<file path="config.mk">
export PLATFORM = asap7
export DESIGN_NAME = riscv_multicycle_ctrl
export DESIGN_NICKNAME = d
export VERILOG_FILES = /design/src/rtl/riscv_ctrl_pkg.sv /design/src/rtl/riscv_alu_decoder.sv /design/src/rtl/riscv_multicycle_ctrl.sv
export SDC_FILE = /design/constraint.sdc
export NUM_CORES = 1
export LEC_CHECK = 0
export BUFFER_PORTS_ARGS = -buffer_cell BUFx2_ASAP7_75t_R
export CAP_MARGIN = 40
export CORE_ASPECT_RATIO = 1.5
export CORE_UTILIZATION = 53
export CORNER = WC
export DETAILED_ROUTE_END_ITERATION = 7
export PLACE_DENSITY = 0.81
export SYNTH_ARGS = -nofsm -noshare
export SYNTH_HDL_FRONTEND = slang
export SYNTH_SLANG_ARGS = --single-unit
</file>
<file path="constraint.sdc">
# times in ps, capacitances in fF
create_clock -name clk -period 445 [get_ports clk]
set_input_delay 44.5 -clock clk [delete_from_list [all_inputs] [get_ports clk]]
set_output_delay 44.5 -clock clk [all_outputs]
set_load 2 [all_outputs]
</file>
<file path="src/rtl/riscv_ctrl_pkg.sv">
// Shared definitions for the multicycle RISC-V control path: FSM states, opcodes,
// ALU control codes, datapath mux encodings and the bundled control word.
package riscv_ctrl_pkg;

  typedef enum logic [3:0] {
    S_FETCH, S_DECODE, S_MEMADR, S_MEMREAD, S_MEMWB, S_MEMWRITE,
    S_EXECR, S_EXECI, S_ALUWB, S_BEQ, S_JAL, S_ILLEGAL, S_ERROR
  } state_t;

  localparam logic [6:0] OP_LW  = 7'b0000011;
  localparam logic [6:0] OP_SW  = 7'b0100011;
  localparam logic [6:0] OP_R   = 7'b0110011;
  localparam logic [6:0] OP_I   = 7'b0010011;
  localparam logic [6:0] OP_BEQ = 7'b1100011;
  localparam logic [6:0] OP_JAL = 7'b1101111;

  localparam logic [2:0] ALU_ADD = 3'b000;
  localparam logic [2:0] ALU_SUB = 3'b001;
  localparam logic [2:0] ALU_AND = 3'b010;
  localparam logic [2:0] ALU_OR  = 3'b011;
  localparam logic [2:0] ALU_SLT = 3'b101;

  localparam logic [1:0] ALUOP_ADD   = 2'b00;
  localparam logic [1:0] ALUOP_SUB   = 2'b01;
  localparam logic [1:0] ALUOP_FUNCT = 2'b10;

  localparam logic [1:0] SRCA_PC    = 2'b00;
  localparam logic [1:0] SRCA_OLDPC = 2'b01;
  localparam logic [1:0] SRCA_RS1   = 2'b10;

  localparam logic [1:0] SRCB_RS2  = 2'b00;
  localparam logic [1:0] SRCB_IMM  = 2'b01;
  localparam logic [1:0] SRCB_FOUR = 2'b10;

  localparam logic [1:0] IMM_I = 2'b00;
  localparam logic [1:0] IMM_S = 2'b01;
  localparam logic [1:0] IMM_B = 2'b10;
  localparam logic [1:0] IMM_J = 2'b11;

  localparam logic [1:0] RES_ALUOUT = 2'b00;
  localparam logic [1:0] RES_DATA   = 2'b01;
  localparam logic [1:0] RES_ALU    = 2'b10;

  typedef struct packed {
    logic       mem_req;
    logic       mem_write;
    logic       adr_src;
    logic       ir_write;
    logic       pc_write;
    logic       reg_write;
    logic [1:0] alu_src_a;
    logic [1:0] alu_src_b;
    logic [1:0] imm_src;
    logic [1:0] result_src;
    logic [1:0] alu_op;
  } ctrl_t;

endpackage

</file>
<file path="src/rtl/riscv_alu_decoder.sv">
// ALU decoder shared with the single-cycle core: ALUOp plus instruction fields
// select the ALU operation.
module riscv_alu_decoder
  import riscv_ctrl_pkg::*;
(
  input  logic [1:0] alu_op,
  input  logic [2:0] funct3,
  input  logic       funct7b5,
  input  logic       op5,
  output logic [2:0] alu_control
);

  always_comb begin
    alu_control = ALU_ADD;
    case (alu_op)
      ALUOP_SUB: alu_control = ALU_SUB;
      ALUOP_FUNCT: begin
        case (funct3)
          // sub only for R-type; addi with imm[10]=1 must still add
          3'b000:  alu_control = (funct7b5 & op5) ? ALU_SUB : ALU_ADD;
          3'b010:  alu_control = ALU_SLT;
          3'b110:  alu_control = ALU_OR;
          3'b111:  alu_control = ALU_AND;
          default: alu_control = ALU_ADD;
        endcase
      end
      default: alu_control = ALU_ADD;
    endcase
  end

endmodule

</file>
<file path="src/rtl/riscv_multicycle_ctrl.sv">
// Main control FSM of the multicycle RISC-V core with memory wait-state timeout.
// Optional performance counters are enabled by defining CTRL_PERF_CNT_EN.
module riscv_multicycle_ctrl
  import riscv_ctrl_pkg::*;
#(
  parameter int ALUCTRL_W    = 3,
  parameter int MEM_WAIT_MAX = 15
) (
  input  logic                 clk,
  input  logic                 rst,
  input  logic [6:0]           opcode,
  input  logic [2:0]           funct3,
  input  logic                 funct7b5,
  input  logic                 zero,
  input  logic                 mem_ready,
  output logic                 mem_req,
  output logic                 mem_write,
  output logic                 adr_src,
  output logic                 ir_write,
  output logic                 pc_write,
  output logic                 reg_write,
  output logic [1:0]           alu_src_a,
  output logic [1:0]           alu_src_b,
  output logic [1:0]           imm_src,
  output logic [1:0]           result_src,
  output logic [ALUCTRL_W-1:0] alu_control,
  output logic                 illegal,
  output logic                 bus_err
`ifdef CTRL_PERF_CNT_EN
  ,
  output logic [31:0]          cycle_cnt,
  output logic [31:0]          instret_cnt
`endif
);

  localparam logic [7:0] WAIT_LAST = 8'(MEM_WAIT_MAX - 1);

  state_t     state, state_next;
  ctrl_t      ctrl, ctrl_out;
  logic [7:0] wait_cnt;
  logic       stall, timeout;
  logic [2:0] alu_ctl;

  assign stall   = ctrl.mem_req & ~mem_ready;
  // the stall in progress is the MEM_WAIT_MAX-th consecutive one
  assign timeout = stall & (wait_cnt == WAIT_LAST);

  // NOTE: state registers use non-blocking assignments so every flop samples pre-edge values.
  always_ff @(posedge clk) begin
    if (rst) begin
      state    <= S_FETCH;
      wait_cnt <= '0;
    end else begin
      state <= state_next;
      if (stall)          wait_cnt <= wait_cnt + 8'd1;
      else if (mem_ready) wait_cnt <= '0;
    end
  end

  // NOTE: every output of this block gets a default first, so no path can infer a latch.
  always_comb begin
    state_next = state;
    ctrl       = '0;
    case (state)
      S_FETCH: begin
        ctrl.mem_req    = 1'b1;
        ctrl.alu_src_a  = SRCA_PC;
        ctrl.alu_src_b  = SRCB_FOUR;
        ctrl.result_src = RES_ALU;
        ctrl.ir_write   = mem_ready;
        ctrl.pc_write   = mem_ready;
        if (mem_ready)    state_next = S_DECODE;
        else if (timeout) state_next = S_ERROR;
      end
      S_DECODE: begin
        ctrl.alu_src_a = SRCA_OLDPC;
        ctrl.alu_src_b = SRCB_IMM;
        ctrl.imm_src   = IMM_B;
        case (opcode)
          OP_LW, OP_SW: state_next = S_MEMADR;
          OP_R:         state_next = S_EXECR;
          OP_I:         state_next = S_EXECI;
          OP_BEQ:       state_next = S_BEQ;
          OP_JAL:       state_next = S_JAL;
          default:      state_next = S_ILLEGAL;
        endcase
      end
      S_MEMADR: begin
        ctrl.alu_src_a = SRCA_RS1;
        ctrl.alu_src_b = SRCB_IMM;
        ctrl.imm_src   = (opcode == OP_SW) ? IMM_S : IMM_I;
        state_next     = (opcode == OP_SW) ? S_MEMWRITE : S_MEMREAD;
      end
      S_MEMREAD: begin
        ctrl.mem_req = 1'b1;
        ctrl.adr_src = 1'b1;
        if (mem_ready)    state_next = S_MEMWB;
        else if (timeout) state_next = S_ERROR;
      end
      S_MEMWB: begin
        ctrl.result_src = RES_DATA;
        ctrl.reg_write  = 1'b1;
        state_next      = S_FETCH;
      end
      S_MEMWRITE: begin
        ctrl.mem_req   = 1'b1;
        ctrl.mem_write = 1'b1;
        ctrl.adr_src   = 1'b1;
        if (mem_ready)    state_next = S_FETCH;
        else if (timeout) state_next = S_ERROR;
      end
      S_EXECR: begin
        ctrl.alu_src_a = SRCA_RS1;
        ctrl.alu_src_b = SRCB_RS2;
        ctrl.alu_op    = ALUOP_FUNCT;
        state_next     = S_ALUWB;
      end
      S_EXECI: begin
        ctrl.alu_src_a = SRCA_RS1;
        ctrl.alu_src_b = SRCB_IMM;
        ctrl.imm_src   = IMM_I;
        ctrl.alu_op    = ALUOP_FUNCT;
        state_next     = S_ALUWB;
      end
      S_ALUWB: begin
        ctrl.result_src = RES_ALUOUT;
        ctrl.reg_write  = 1'b1;
        state_next      = S_FETCH;
      end
      S_BEQ: begin
        ctrl.alu_src_a  = SRCA_RS1;
        ctrl.alu_src_b  = SRCB_RS2;
        ctrl.alu_op     = ALUOP_SUB;
        ctrl.result_src = RES_ALUOUT;
        ctrl.pc_write   = zero;
        state_next      = S_FETCH;
      end
      S_JAL: begin
        ctrl.alu_src_a  = SRCA_OLDPC;
        ctrl.alu_src_b  = SRCB_FOUR;
        ctrl.result_src = RES_ALUOUT;
        ctrl.pc_write   = 1'b1;
        state_next      = S_ALUWB;
      end
      S_ILLEGAL, S_ERROR: state_next = state;
      default:            state_next = S_ERROR;
    endcase
  end

  riscv_alu_decoder u_alu_decoder (
    .alu_op      (ctrl.alu_op),
    .funct3      (funct3),
    .funct7b5    (funct7b5),
    .op5         (opcode[5]),
    .alu_control (alu_ctl)
  );

  // Reset forces every output low combinationally, dropping any request at once.
  assign ctrl_out    = rst ? '0 : ctrl;
  assign mem_req     = ctrl_out.mem_req;
  assign mem_write   = ctrl_out.mem_write;
  assign adr_src     = ctrl_out.adr_src;
  assign ir_write    = ctrl_out.ir_write;
  assign pc_write    = ctrl_out.pc_write;
  assign reg_write   = ctrl_out.reg_write;
  assign alu_src_a   = ctrl_out.alu_src_a;
  assign alu_src_b   = ctrl_out.alu_src_b;
  assign imm_src     = ctrl_out.imm_src;
  assign result_src  = ctrl_out.result_src;
  assign alu_control = rst ? '0 : ALUCTRL_W'(alu_ctl);
  assign illegal     = ~rst & (state == S_ILLEGAL);
  assign bus_err     = ~rst & (state == S_ERROR);

`ifdef CTRL_PERF_CNT_EN
  logic retire, frozen;

  assign frozen = (state == S_ILLEGAL) | (state == S_ERROR);
  assign retire = (state == S_MEMWB) | (state == S_ALUWB) | (state == S_BEQ) |
                  ((state == S_MEMWRITE) & mem_ready);

  always_ff @(posedge clk) begin
    if (rst) begin
      cycle_cnt   <= '0;
      instret_cnt <= '0;
    end else if (!frozen) begin
      cycle_cnt <= cycle_cnt + 32'd1;
      if (retire) instret_cnt <= instret_cnt + 32'd1;
    end
  end
`endif

endmodule

</file>
# Yosys cells after proc, flatten, opt, wreduce, memory -nomap -nowiden
# Cells that the tools add are included.
# Widths: inputs -> output; s select.
# totals
word_cells	72
out_inout_bits	19
regBits	12
inputBits	15
# op_classes
add_sub_neg	1
mux	25
n_reduce_logical	13
n_eq_ne	24
n_bitwise	7
# op_table
op	n
$pmux 4 s5	2
$pmux 4 s8	1
$eq 4x4->1 const B	5
$eq 4x3->1 const B	4
$mux 16	1
$mux 4	4
$mux 8	2
$eq 7x6->1 const B	2
$eq 7x7->1 const B	2
$reduce_or 2->1	7
$pmux 2 s2	3
$pmux 3 s4	1
$reduce_or 3->1	3
$add 8x1->8 const B	1
$eq 4x2->1 const B	2
$eq 8x4->1 const B	1
$eq 7x2->1 const B	1
$eq 7x5->1 const B	1
$mux 1	7
$eq 3x3->1 const B	2
$mux 3	2
$pmux 3 s2	1
$and 1x1->1	5
$eq 4x1->1 const B	1
8 further kinds	9

# Longest topological paths before layout
# Gate-level depths: netlist (run 1).
# depth
ltp_word	8
ltp_mapped	7
ltp_nobuf	5

# By module
# A second synthesis (run 1) with hierarchy kept.
# unflattened
cells_unflattened	172
hier_area_um2	19.348
# modules_own_cells
module	seq_area_each_um2	cells_each	n_inst	area_per_inst_um2
riscv_multicycle_ctrl	3.499	162	1	18.473
riscv_alu_decoder	0.000	10	1	0.875

# Worst setup path before layout (run 1)
# Ideal clock, no wire load.
# synth_path
path_kind	register to register
from	reg wait_cnt[0]
to	reg state[2]
arrival_ps	337.7
path_stages_with_launch	7
setup_slack_ps	80.0
t_required_ps	417.7
path_buffers	1
setup_ps	27.3
period_less_slack_ps	365.0
cell_sequence	DFFHQNx1 -> AND5x1 -> INVx1 -> OR4x1 -> AOI211x1 -> OA211x2 -> BUFx3
# synth_via
elab_chain_cells	5
elab_cells_between_ends	7
cone_classes	eq/ne: 1; mux: 5; bitwise: 1
# synth_rtl
item	line	source
from (decl)	riscv_multicycle_ctrl.sv:40	logic [7:0] wait_cnt;
from (signal assigned)	riscv_multicycle_ctrl.sv:55	if (stall) wait_cnt <= wait_cnt + 8'd1;
$eq 8x4->1 *	riscv_multicycle_ctrl.sv:46	assign timeout = stall & (wait_cnt == WAIT_LAST);
$and 1x1->1 *	riscv_multicycle_ctrl.sv:46	
$mux 4 *	-	
$mux 4 (on tied branches)	-	
$pmux 4 s8 *	-	
to (signal assigned)	riscv_multicycle_ctrl.sv:54	state <= state_next;
to (decl)	riscv_multicycle_ctrl.sv:38	state_t state, state_next;
# Every way passes the cells marked *; elsewhere a longest branch is shown, timed or not.
# A chain may end at the register's enable or synchronous reset.

# Final worst setup path (run 1)
# layout_path
from	reg state[3]
to	out illegal
# layout_via
elab_chain_cells	2
# layout_rtl
item	line	source
$eq 4x4->1	riscv_multicycle_ctrl.sv:171	assign illegal = ~rst & (state == S_ILLEGAL);
$and 1x1->1	riscv_multicycle_ctrl.sv:171	
to (decl)	riscv_multicycle_ctrl.sv:27	output logic illegal,
# Every way passes these cells.

==> results of run 1 <==
through the flow:
stage	instance area, µm²	total power, mW	utilization (%)
3_3_place_gp	19.0	0.128	66.3
4_1_cts	19.2	0.142	67.0
6_report	19.6	0.145	68.2
5_1_grt	19.6	0.150	68.2
3_5_place_dp	19.0	0.129	66.3
2_1_floorplan	16.0	0.117	-
worst reg2reg max path, delay by kind of cell, from the launching register on:
| family | cells | stage delay (ps) |
|---|---|---|
| flops | 1 | 129 |
| xor+xnor | 1 | 55 |
| compound gates | 2 | 87 |
| simple gates | 2 | 103 |
state kept, by name, summed over array words and instances, names as in the netlist:
| name | flops |
|---|---|
| state | 4 |
| wait_cnt | 8 |
logic make-up after synthesis:
group	count (synthesis)	share of synthesized area [%]
xor+xnor	8	8.11
flops	12	21.9
fa+ha+maj	1	0.820
compound gates	30	20.4
simple gates	67	38.6
buf+inv	25	10.2
layer usage:
metal	up-vias	global-route usage, %
M2	724	13.0
M4	14	3.05
M7	-	0
M6	0	0
M1	569	-
M3	89	16.7
M5	0	3.52
cell type report:
type	count	area share, %
Inverter	15	3.50
Multi-Input combinational cell	106	55.6
Clock buffer	3	1.12
Timing Repair Buffer	39	14.5
Tap cell	48	7.15
Sequential cell	12	18.1
worst max path at each step:
stage                                  start                  endpoint  cells after the start  slack (ps)
CTS                    state[3]$_SDFFE_PP0N_                   illegal                      4           6
floorplan           wait_cnt[0]$_SDFFE_PP0P_     state[2]$_SDFFE_PP0N_                      6          80
detailed placement     state[2]$_SDFFE_PP0N_  wait_cnt[7]$_SDFFE_PP0P_                      5          56
global placement       state[1]$_SDFFE_PP0N_  wait_cnt[7]$_SDFFE_PP0P_                      5          64
global route           state[3]$_SDFFE_PP0N_                   illegal                      4         0.3
finish                 state[3]$_SDFFE_PP0N_                   illegal                      4          14
power by group through the flow:
stage                     combinational, mW  sequential, mW  clock [mW]
after CTS                            0.0872          0.0416      0.0134
after floorplan                      0.0810          0.0359           0
final                                0.0909          0.0407      0.0133
after global placement               0.0862          0.0423           0
after global routing                 0.0946          0.0413      0.0141
after detailed placement             0.0868          0.0425           0
cell usage in the layout (no fill, tap or decap):
cell type	instances
BUFx2	42
AO32x1	2
XOR2x1	1
OR2x2	2
MAJx2	1
OA21x2	6
INVx2	2
NOR2x1	10
AOI21x1	2
OR5x1	1
AO221x1	2
AO22x1	1
OAI21x1	1
NAND2x2	1
NAND2x1	2
AO21x2	1
AOI211x1	1
XNOR2x2	5
INVx1	13
AO21x1	9
DFFHQNx1	9
XOR2x2	2
AND2x2	14
AND3x1	21
OR4x1	4
AND4x1	6
OA211x2	5
DFFHQNx2	3
OR3x1	3
AND5x1	3
what timing repair did:
item | 4_1_cts | 5_1_grt
hold endpoints to repair | 0 | 1
gates resized for setup | 0 | 3
hold buffers | 0 | 1
setup endpoints to repair | 0 | 4
setup buffers | 0 | 3
==> flow_summary_export.csv, run 1 <==
group,metric,value,unit
pwr,p_leak,259,nW
sta,hold_ws,24.3,ps
drt,wl_m3,184,µm
synthesis,syn_inst,143,
sta,setup_tns,0,ps
pwr,ir_drop,2.37,mV
pwr,p_int,0.0844,mW
die,initial_core_util,55.8,%
finish,final_cells,223,
sta,rsz0062_at_grt,"false",
placement,place_ws,56.1,ps
critical_path,path_class,"flip-flop to primary output",
cts,h-tree-depth,1,
sta,finalSetupViolCount,0,
drt,viasPerCell,6.26,
pwr,pwr-share-clk,9.1,%
sta,fin_crit,431,ps
critical_path,slowest_delay,122,ps
critical_path,path_cells,"INVx1 -> AND3x1 -> AND3x1 -> BUFx2",
run,maxCapViolCount,0,
cts,numCtsBuffers,3,
cts,cts.clk_slew.worst_paths,32,ps
die,die-area,56.6,µm²
sta,drv_slew,0,
finish,syn_to_final_growth,22.2,%
synthesis,synth_common_cells,"AND3x1 (21), AND2x2 (14), INVx1 (13)",
cts,cts.sinks,12,
critical_path,arrival,386,ps
die,design.core.area,28.7,µm²
critical_path,r2r_slack,58,ps
pwr,pwr-share-seq,28.1,%
drt,routed_wl,345,µm
sta,layout_worst_path_cycle_share,96.8,%
finish,fin_nets,192,
synthesis,synth_cell_type_count,32,
pwr,p_switching,0.0601,mW
min_path,hold_path_class,"input port to flip-flop",
finish,multi_input_area,10.9,µm²
drt,drc,0,
die,die_y,8.73,µm
cts,clock_latency,60,ps
sta,tightest_slew,118,ps
drt,wl_m2,105,µm
drt,wire_per_inst,1.55,µm
cts,clockBufferDepth,2,
synthesis,yosysTopAreaCell,"DFFHQNx1",
synthesis,avgSynthCellArea,0.112,µm²
synthesis,synth.most_common_cell,"AND3x1",
placement,dp_hpwl,283,µm
min_path,holdPathEnd,"state[3]$_SDFFE_PP0N_",
critical_path,reg2reg_depth,5,
global_route,grt_pass1_vias,1334,
synthesis,synth-seq-cells,12,
global_route,grt_pass1_wl,559,µm
finish,drive_gt1_share,48.0,%
finish,fillers,170,
drt,num_vias,1396,
drt,ant_nets,0,
pwr,swShare,41.5,%
drt,top_layer_used,"M5",
finish,register_area,3.54,µm²
cts,tritoncts,"done",
placement,gp_congestion,0.547,
min_path,hold_depth,3,
critical_path,slowest_stage,"DFFHQNx2",
critical_path,crit-reg2reg-launch,"state[2]$_SDFFE_PP0N_",
sta,finClkSkew,4.00,ps
pwr,comb_power_share,62.8,%
pwr,power.density,7400,nW/µm²
synthesis,synth_area_leaders,"DFFHQNx1 (22%), AND3x1 (11%), AND2x2 (7.7%)",
critical_path,worst-path-buf-inv,2,
global_route,globalRouteOverflowTotal,0,
global_route,track_usage,7.52,%
die,rows,24,
finish,n_antenna_cell,0,
die,ioPinCount,34,
synthesis,synth_ff_type,"DFFHQNx1",
synthesis,synth.top_cell.area_share,21.9,%
synthesis,ys_warn_count,1,
critical_path,r2r_end,"wait_cnt[7]$_SDFFE_PP0P_",
placement,port_buffers,33,
drt,route.m4.wl,40,µm
critical_path,critPathMaxFanout,9,
drt,dr.first_iter.drc_count,27,
critical_path,cp_top_family,"flip-flops",
placement,dp_cells,216,
synthesis,syn_nets,158,
synthesis,netlist_area,16.0,µm²
critical_path,worstSetupStartpointType,"flip-flop",
cts,clk_root_buffer_cell,"BUFx2",
sta,max_slew_margin,63.0,%
critical_path,crit_top_cell,"AND3x1",
critical_path,worst_setup_path_end_kind,"primary output",
global_route,grt_max_degree,11,
drt,dr.pass1.iters,4,
sta,fin_ws,14.2,ps
sta,fmax,2.32,GHz
synthesis,synthArstFlopShare,0,%
critical_path,crit_required,401,ps
synthesis,seq_area_frac_synth,21.9,%
sta,hold_viol_final,0,
die,die_w,6.49,µm
run_status,status,"completed",
min_path,hp-start,"rst",
Power figures use the tool's default switching activity.
==> run 2: changes to the inputs <==
CORE_UTILIZATION = 57   (was 53)
MAX_ROUTING_LAYER = M5   (was not set)
PLACE_DENSITY = 0.86   (was 0.81)
TNS_END_PERCENT = 20   (was not set)
clock period = 550 ps   (was 445 ps; I/O delays follow)
==> flow_summary_export.csv, run 2 (synthesized netlist as in run 1, its figures left out) <==
group,metric,value,unit
min_path,hp-start,"rst",
pwr,power,0.118,mW
sta,finClkSkew,4.41,ps
sta,rsz0062_at_grt,"false",
cts,cts.clk_slew.worst_paths,37,ps
drt,dr.pass1.iters,2,
run,maxCapViolCount,0,
pwr,p_leak,253,nW
cts,cts.sinks,12,
critical_path,critPathLaunch,"state[2]$_SDFFE_PP0N_",
finish,drive_gt1_share,45.0,%
cts,clk_root_buffer_cell,"BUFx2",
cts,h-tree-depth,1,
drt,num_vias,1344,
die,rows,23,
global_route,track_usage,11.0,%
critical_path,path_cells,"INVx1 -> OA211x2 -> OA21x2 -> BUFx2",
global_route,grt_pass1_wl,592,µm
drt,viasPerCell,6.19,
critical_path,critPathMaxFanout,12,
critical_path,worstSetupStartpointType,"flip-flop",
pwr,power.density,6150,nW/µm²
sta,max_slew_margin,48.2,%
cts,clockBufferDepth,2,
global_route,globalRouteOverflowTotal,0,
finish,layout_common_cells,"BUFx2 (37), AND3x1 (21), AND2x2 (14), INVx1 (13), DFFHQNx1 (12)",
critical_path,arrival,419,ps
cts,cts.repair.resized,0,
finish,top_register,"wait_cnt",
finish,fillers,153,
run_status,status,"completed",
die,ioPinCount,34,
cts,cts_setup_buffers,0,
drt,wire_per_inst,1.58,µm
finish,final_common_cell,"BUFx2",
placement,port_buffers,33,
min_path,hold_path_class,"input port to flip-flop",
drt,route.m4.wl,26,µm
finish,syn_to_final_growth,20.0,%
finish,fin_nets,187,
placement,gp_congestion,0.654,
sta,fin_crit,474,ps
finish,n_antenna_cell,0,
die,die-area,53.7,µm²
drt,routed_wl,342,µm
die,design.core.area,26.5,µm²
drt,wl_m3,184,µm
finish,largest_register_ffs,8,
critical_path,slowest_stage,"DFFHQNx1",
cts,tritoncts,"done",
sta,drv_slew,0,
drt,wl_m2,111,µm
drt,dr.first_iter.drc_count,38,
drt,drc,0,
cts,numCtsBuffers,3,
critical_path,path_class,"flip-flop to primary output",
finish,final_util,72.5,%
die,initial_core_util,60.4,%
sta,setup_tns,0,ps
drt,ant_nets,0,
sta,hold_ws,11.8,ps
critical_path,crit_required,495,ps
global_route,grt_pass1_vias,1448,
finish,top_regs,"wait_cnt (8), state (4)",
sta,finalSetupViolCount,0,
critical_path,slowest_delay,150,ps
die,die_y,8.49,µm
sta,layout_worst_path_cycle_share,86.2,%
pwr,ir_drop,3.62,mV
global_route,grt_max_degree,13,
sta,tightest_slew,166,ps
cts,clock_latency,61,ps
placement,dp_hpwl,287,µm
die,die_w,6.33,µm
critical_path,crit-reg2reg-launch,"state[2]$_SDFFE_PP0N_",
placement,dp_cells,213,
sta,hold_viol_final,0,
sta,fmax,2.11,GHz
critical_path,worst_setup_path_end_kind,"primary output",
finish,final_cells,217,
cts,hold_buffers,0,
run 2: path summary, 6_finish.rpt:
path | to | slack [ps] | cells past startpoint
hold reg to reg | wait_cnt[7]$_SDFFE_PP0P_ | 116 | 2
setup / recovery | alu_src_a[1] | 76 | 4
setup reg to reg | wait_cnt[7]$_SDFFE_PP0P_ | 132 | 5
hold / removal | state[3]$_SDFFE_PP0N_ | 12 | 2
run 2: per-stage QoR:
step	setup WS, ps	area (µm²)
global placement	142	18.9
CTS	78.8	19.2
detailed placement	133	18.9
finish	76.1	19.2
floorplan	185	16.0
global route	64.8	19.2
run 2: metal layers:
| layer | vias to the layer above | share of wire [%] | track usage [%] |
|---|---|---|---|
| M1 | 560 | - | - |
| M2 | 695 | 32 | 14.1 |
| M3 | 74 | 54 | 20.2 |
| M4 | 15 | 7.6 | 2.37 |
| M5 | 0 | 5.6 | 4.40 |
| M6 | 0 | 0 | - |
| M7 | - | 0 | - |
run 2: power by group:
group | total [mW] | internal, mW | switching, mW | leakage (nW)
clock network | 0.0138 | 0.00693 | 0.00688 | 4.71
registers | 0.0336 | 0.0260 | 0.00755 | 31.1
logic | 0.0708 | 0.0359 | 0.0347 | 217
total | 0.118 | 0.0688 | 0.0492 | 253
run 2: final cells by class:
cell class | instances | area (µm²) | share of cell area (%)
Timing Repair Buffer | 34 | 2.48 | 12.9
Clock buffer | 4 | 0.335 | 1.75
Sequential cell | 12 | 3.50 | 18.2
Inverter | 15 | 0.685 | 3.57
Multi-Input combinational cell | 106 | 10.9 | 56.6
Tap cell | 46 | 1.34 | 6.98
run 2: worst max-delay path, delay by kind of cell (launching register included):
kind	cells	cell delay [ps]
buf+inv	2	107
flops	1	150
compound gates	2	100
==> run 3: changes to the inputs <==
--- a/config.mk
+++ b/config.mk
@@ -10,3 +10,3 @@
 export CORE_ASPECT_RATIO = 1.5
-export CORE_UTILIZATION = 57
+export CORE_UTILIZATION = 48
 export CORNER = WC
@@ -14,3 +14,3 @@
 export MAX_ROUTING_LAYER = M5
-export PLACE_DENSITY = 0.86
+export PLACE_DENSITY = 0.77
 export SYNTH_ARGS = -nofsm -noshare
==> constraint.sdc (replaced) <==
# times in ps, capacitances in fF
create_clock -name clk -period 420 [get_ports clk]
set_input_delay 105 -clock clk [delete_from_list [all_inputs] [get_ports clk]]
set_output_delay 105 -clock clk [all_outputs]
set_load 2 [all_outputs]
==> flow_summary_export.csv, run 3 (synthesized netlist as in run 1, its figures left out) <==
group,metric,value,unit
run_status,status,"finished with violations",
run_status,violations,"setup timing",
placement,port_buffers,33,
pwr,ir_drop,3.57,mV
sta,fmax,2.20,GHz
pwr,power.density,8250,nW/µm²
sta,finalSetupViolCount,17,
sta,finClkSkew,4.22,ps
run,maxCapViolCount,0,
die,ioPinCount,34,
drt,wire_per_inst,1.57,µm
min_path,hold_path_class,"input port to flip-flop",
cts,clockBufferDepth,2,
pwr,comb_power_share,70.2,%
sta,max_slew_margin,71.3,%
global_route,grt_max_degree,13,
critical_path,worst_setup_path_end_kind,"primary output",
finish,drive_gt1_share,55.1,%
sta,hold_ws,86.1,ps
finish,multi_input_area,11.3,µm²
drt,ant_nets,0,
pwr,p_leak,325,nW
pwr,p_int,0.111,mW
global_route,track_usage,11.1,%
finish,largest_register_ffs,8,
placement,gp_congestion,0.630,
pwr,pwr-share-seq,22.0,%
cts,cts.clk_slew.worst_paths,35,ps
cts,cts.sinks,12,
sta,layout_worst_path_cycle_share,108,%
cts,hold_buffers,0,
critical_path,crit_required,315,ps
sta,hold_viol_final,0,
sta,setup_tns,-355,ps
sta,rsz0062_at_grt,"true",
die,design.core.area,31.3,µm²
finish,n_antenna_cell,0,
drt,dr.first_iter.drc_count,16,
drt,drc,0,
global_route,globalRouteOverflowTotal,0,
cts,numCtsBuffers,3,
cts,h-tree-depth,1,
cts,tritoncts,"done",
global_route,grt_pass1_wl,641,µm
die,die_w,6.72,µm
pwr,pwr-share-clk,7.8,%
finish,top_register,"wait_cnt",
finish,register_area,3.51,µm²
sta,fin_crit,454,ps
die,rows,25,
drt,dr.pass1.iters,2,
finish,final_common_cell,"BUFx2",
critical_path,critPathMaxFanout,8,
die,die-area,60.9,µm²
pwr,p_switching,0.0722,mW
cts,clk_root_buffer_cell,"BUFx2",
drt,routed_wl,385,µm
finish,top_regs,"wait_cnt (8), state (4)",
finish,layout_common_cells,"BUFx2 (43), AND3x1 (19), BUFx3 (13), INVx1 (12)",
cts,clock_latency,60,ps
critical_path,arrival,349,ps
finish,fillers,171,
die,initial_core_util,51.1,%
die,die_y,9.07,µm
finish,fin_nets,213,
sta,fin_ws,-33.8,ps
pwr,swShare,39.3,%
sta,tightest_slew,91.9,ps
placement,dp_hpwl,314,µm
drt,viasPerCell,6.07,
global_route,grt_pass1_vias,1564,
drt,num_vias,1493,
sta,drv_slew,0,
critical_path,path_class,"flip-flop to primary output",
critical_path,worstSetupStartpointType,"flip-flop",
finish,syn_to_final_growth,39.0,%
-- run 3: through the flow --
| stage | total power [mW] | util, % | area [µm²] | instances | setup WS (ps) |
|---|---|---|---|---|---|
| after detailed placement | 0.151 | 65.8 | 20.6 | 237 | -16.9 |
| final | 0.184 | 71.0 | 22.2 | 246 | -33.8 |
| after global routing | 0.191 | 71.0 | 22.2 | 246 | -46.4 |
| after floorplan | 0.124 | - | 16.0 | 143 | 25.0 |
| after CTS | 0.181 | 70.7 | 22.1 | 246 | -32.0 |
| after global placement | 0.150 | 65.8 | 20.6 | 237 | -13.1 |
-- run 3: layout make-up --
| type | instances | share of cell area (%) |
|---|---|---|
| Clock buffer | 3 | 0.983 |
| Inverter | 15 | 3.15 |
| Multi-Input combinational cell | 106 | 50.9 |
| Sequential cell | 12 | 15.8 |
| Tap cell | 50 | 6.55 |
| Timing Repair Buffer | 60 | 22.7 |
-- run 3: per-layer routing --
metal,track usage (%),vias up,routed length (µm)
M1,-,611,-
M2,14.7,787,123
M3,20.4,81,223
M4,1.51,14,22
M5,3.70,0,16
M6,-,0,0
M7,-,-,0
-- run 3: worst paths after layout --
check	slack [ps]	to	from	cells past startpoint
worst max register to register	13	wait_cnt[2]$_SDFFE_PP0P_	state[1]$_SDFFE_PP0N_	7
worst min register to register	118	wait_cnt[7]$_SDFFE_PP0P_	wait_cnt[7]$_SDFFE_PP0P_	2
worst max-delay path	-34	alu_src_b[1]	state[1]$_SDFFE_PP0N_	5
worst min-delay path	86	state[3]$_SDFFE_PP0N_	rst	3
-- run 3: worst max-delay path, stage by stage (launching register included) --
cell,delay [ps]
DFFHQNx2,127
INVx2,35
AND2x4,39
BUFx3,29
AO21x1,28
BUFx3,28
-- run 3: timing repair --
item	CTS	global route
pin swaps	6	3
setup endpoints to repair	19	21
gates resized for setup	23	3
setup buffers	6	0
-- run 3: power groups by stage --
stage | combinational, mW | clock (mW) | sequential (mW)
finish | 0.129 | 0.0143 | 0.0404
global route | 0.134 | 0.0156 | 0.0408
CTS | 0.126 | 0.0145 | 0.0404
detailed placement | 0.108 | 0 | 0.0430
global placement | 0.107 | 0 | 0.0430
floorplan | 0.0858 | 0 | 0.0380
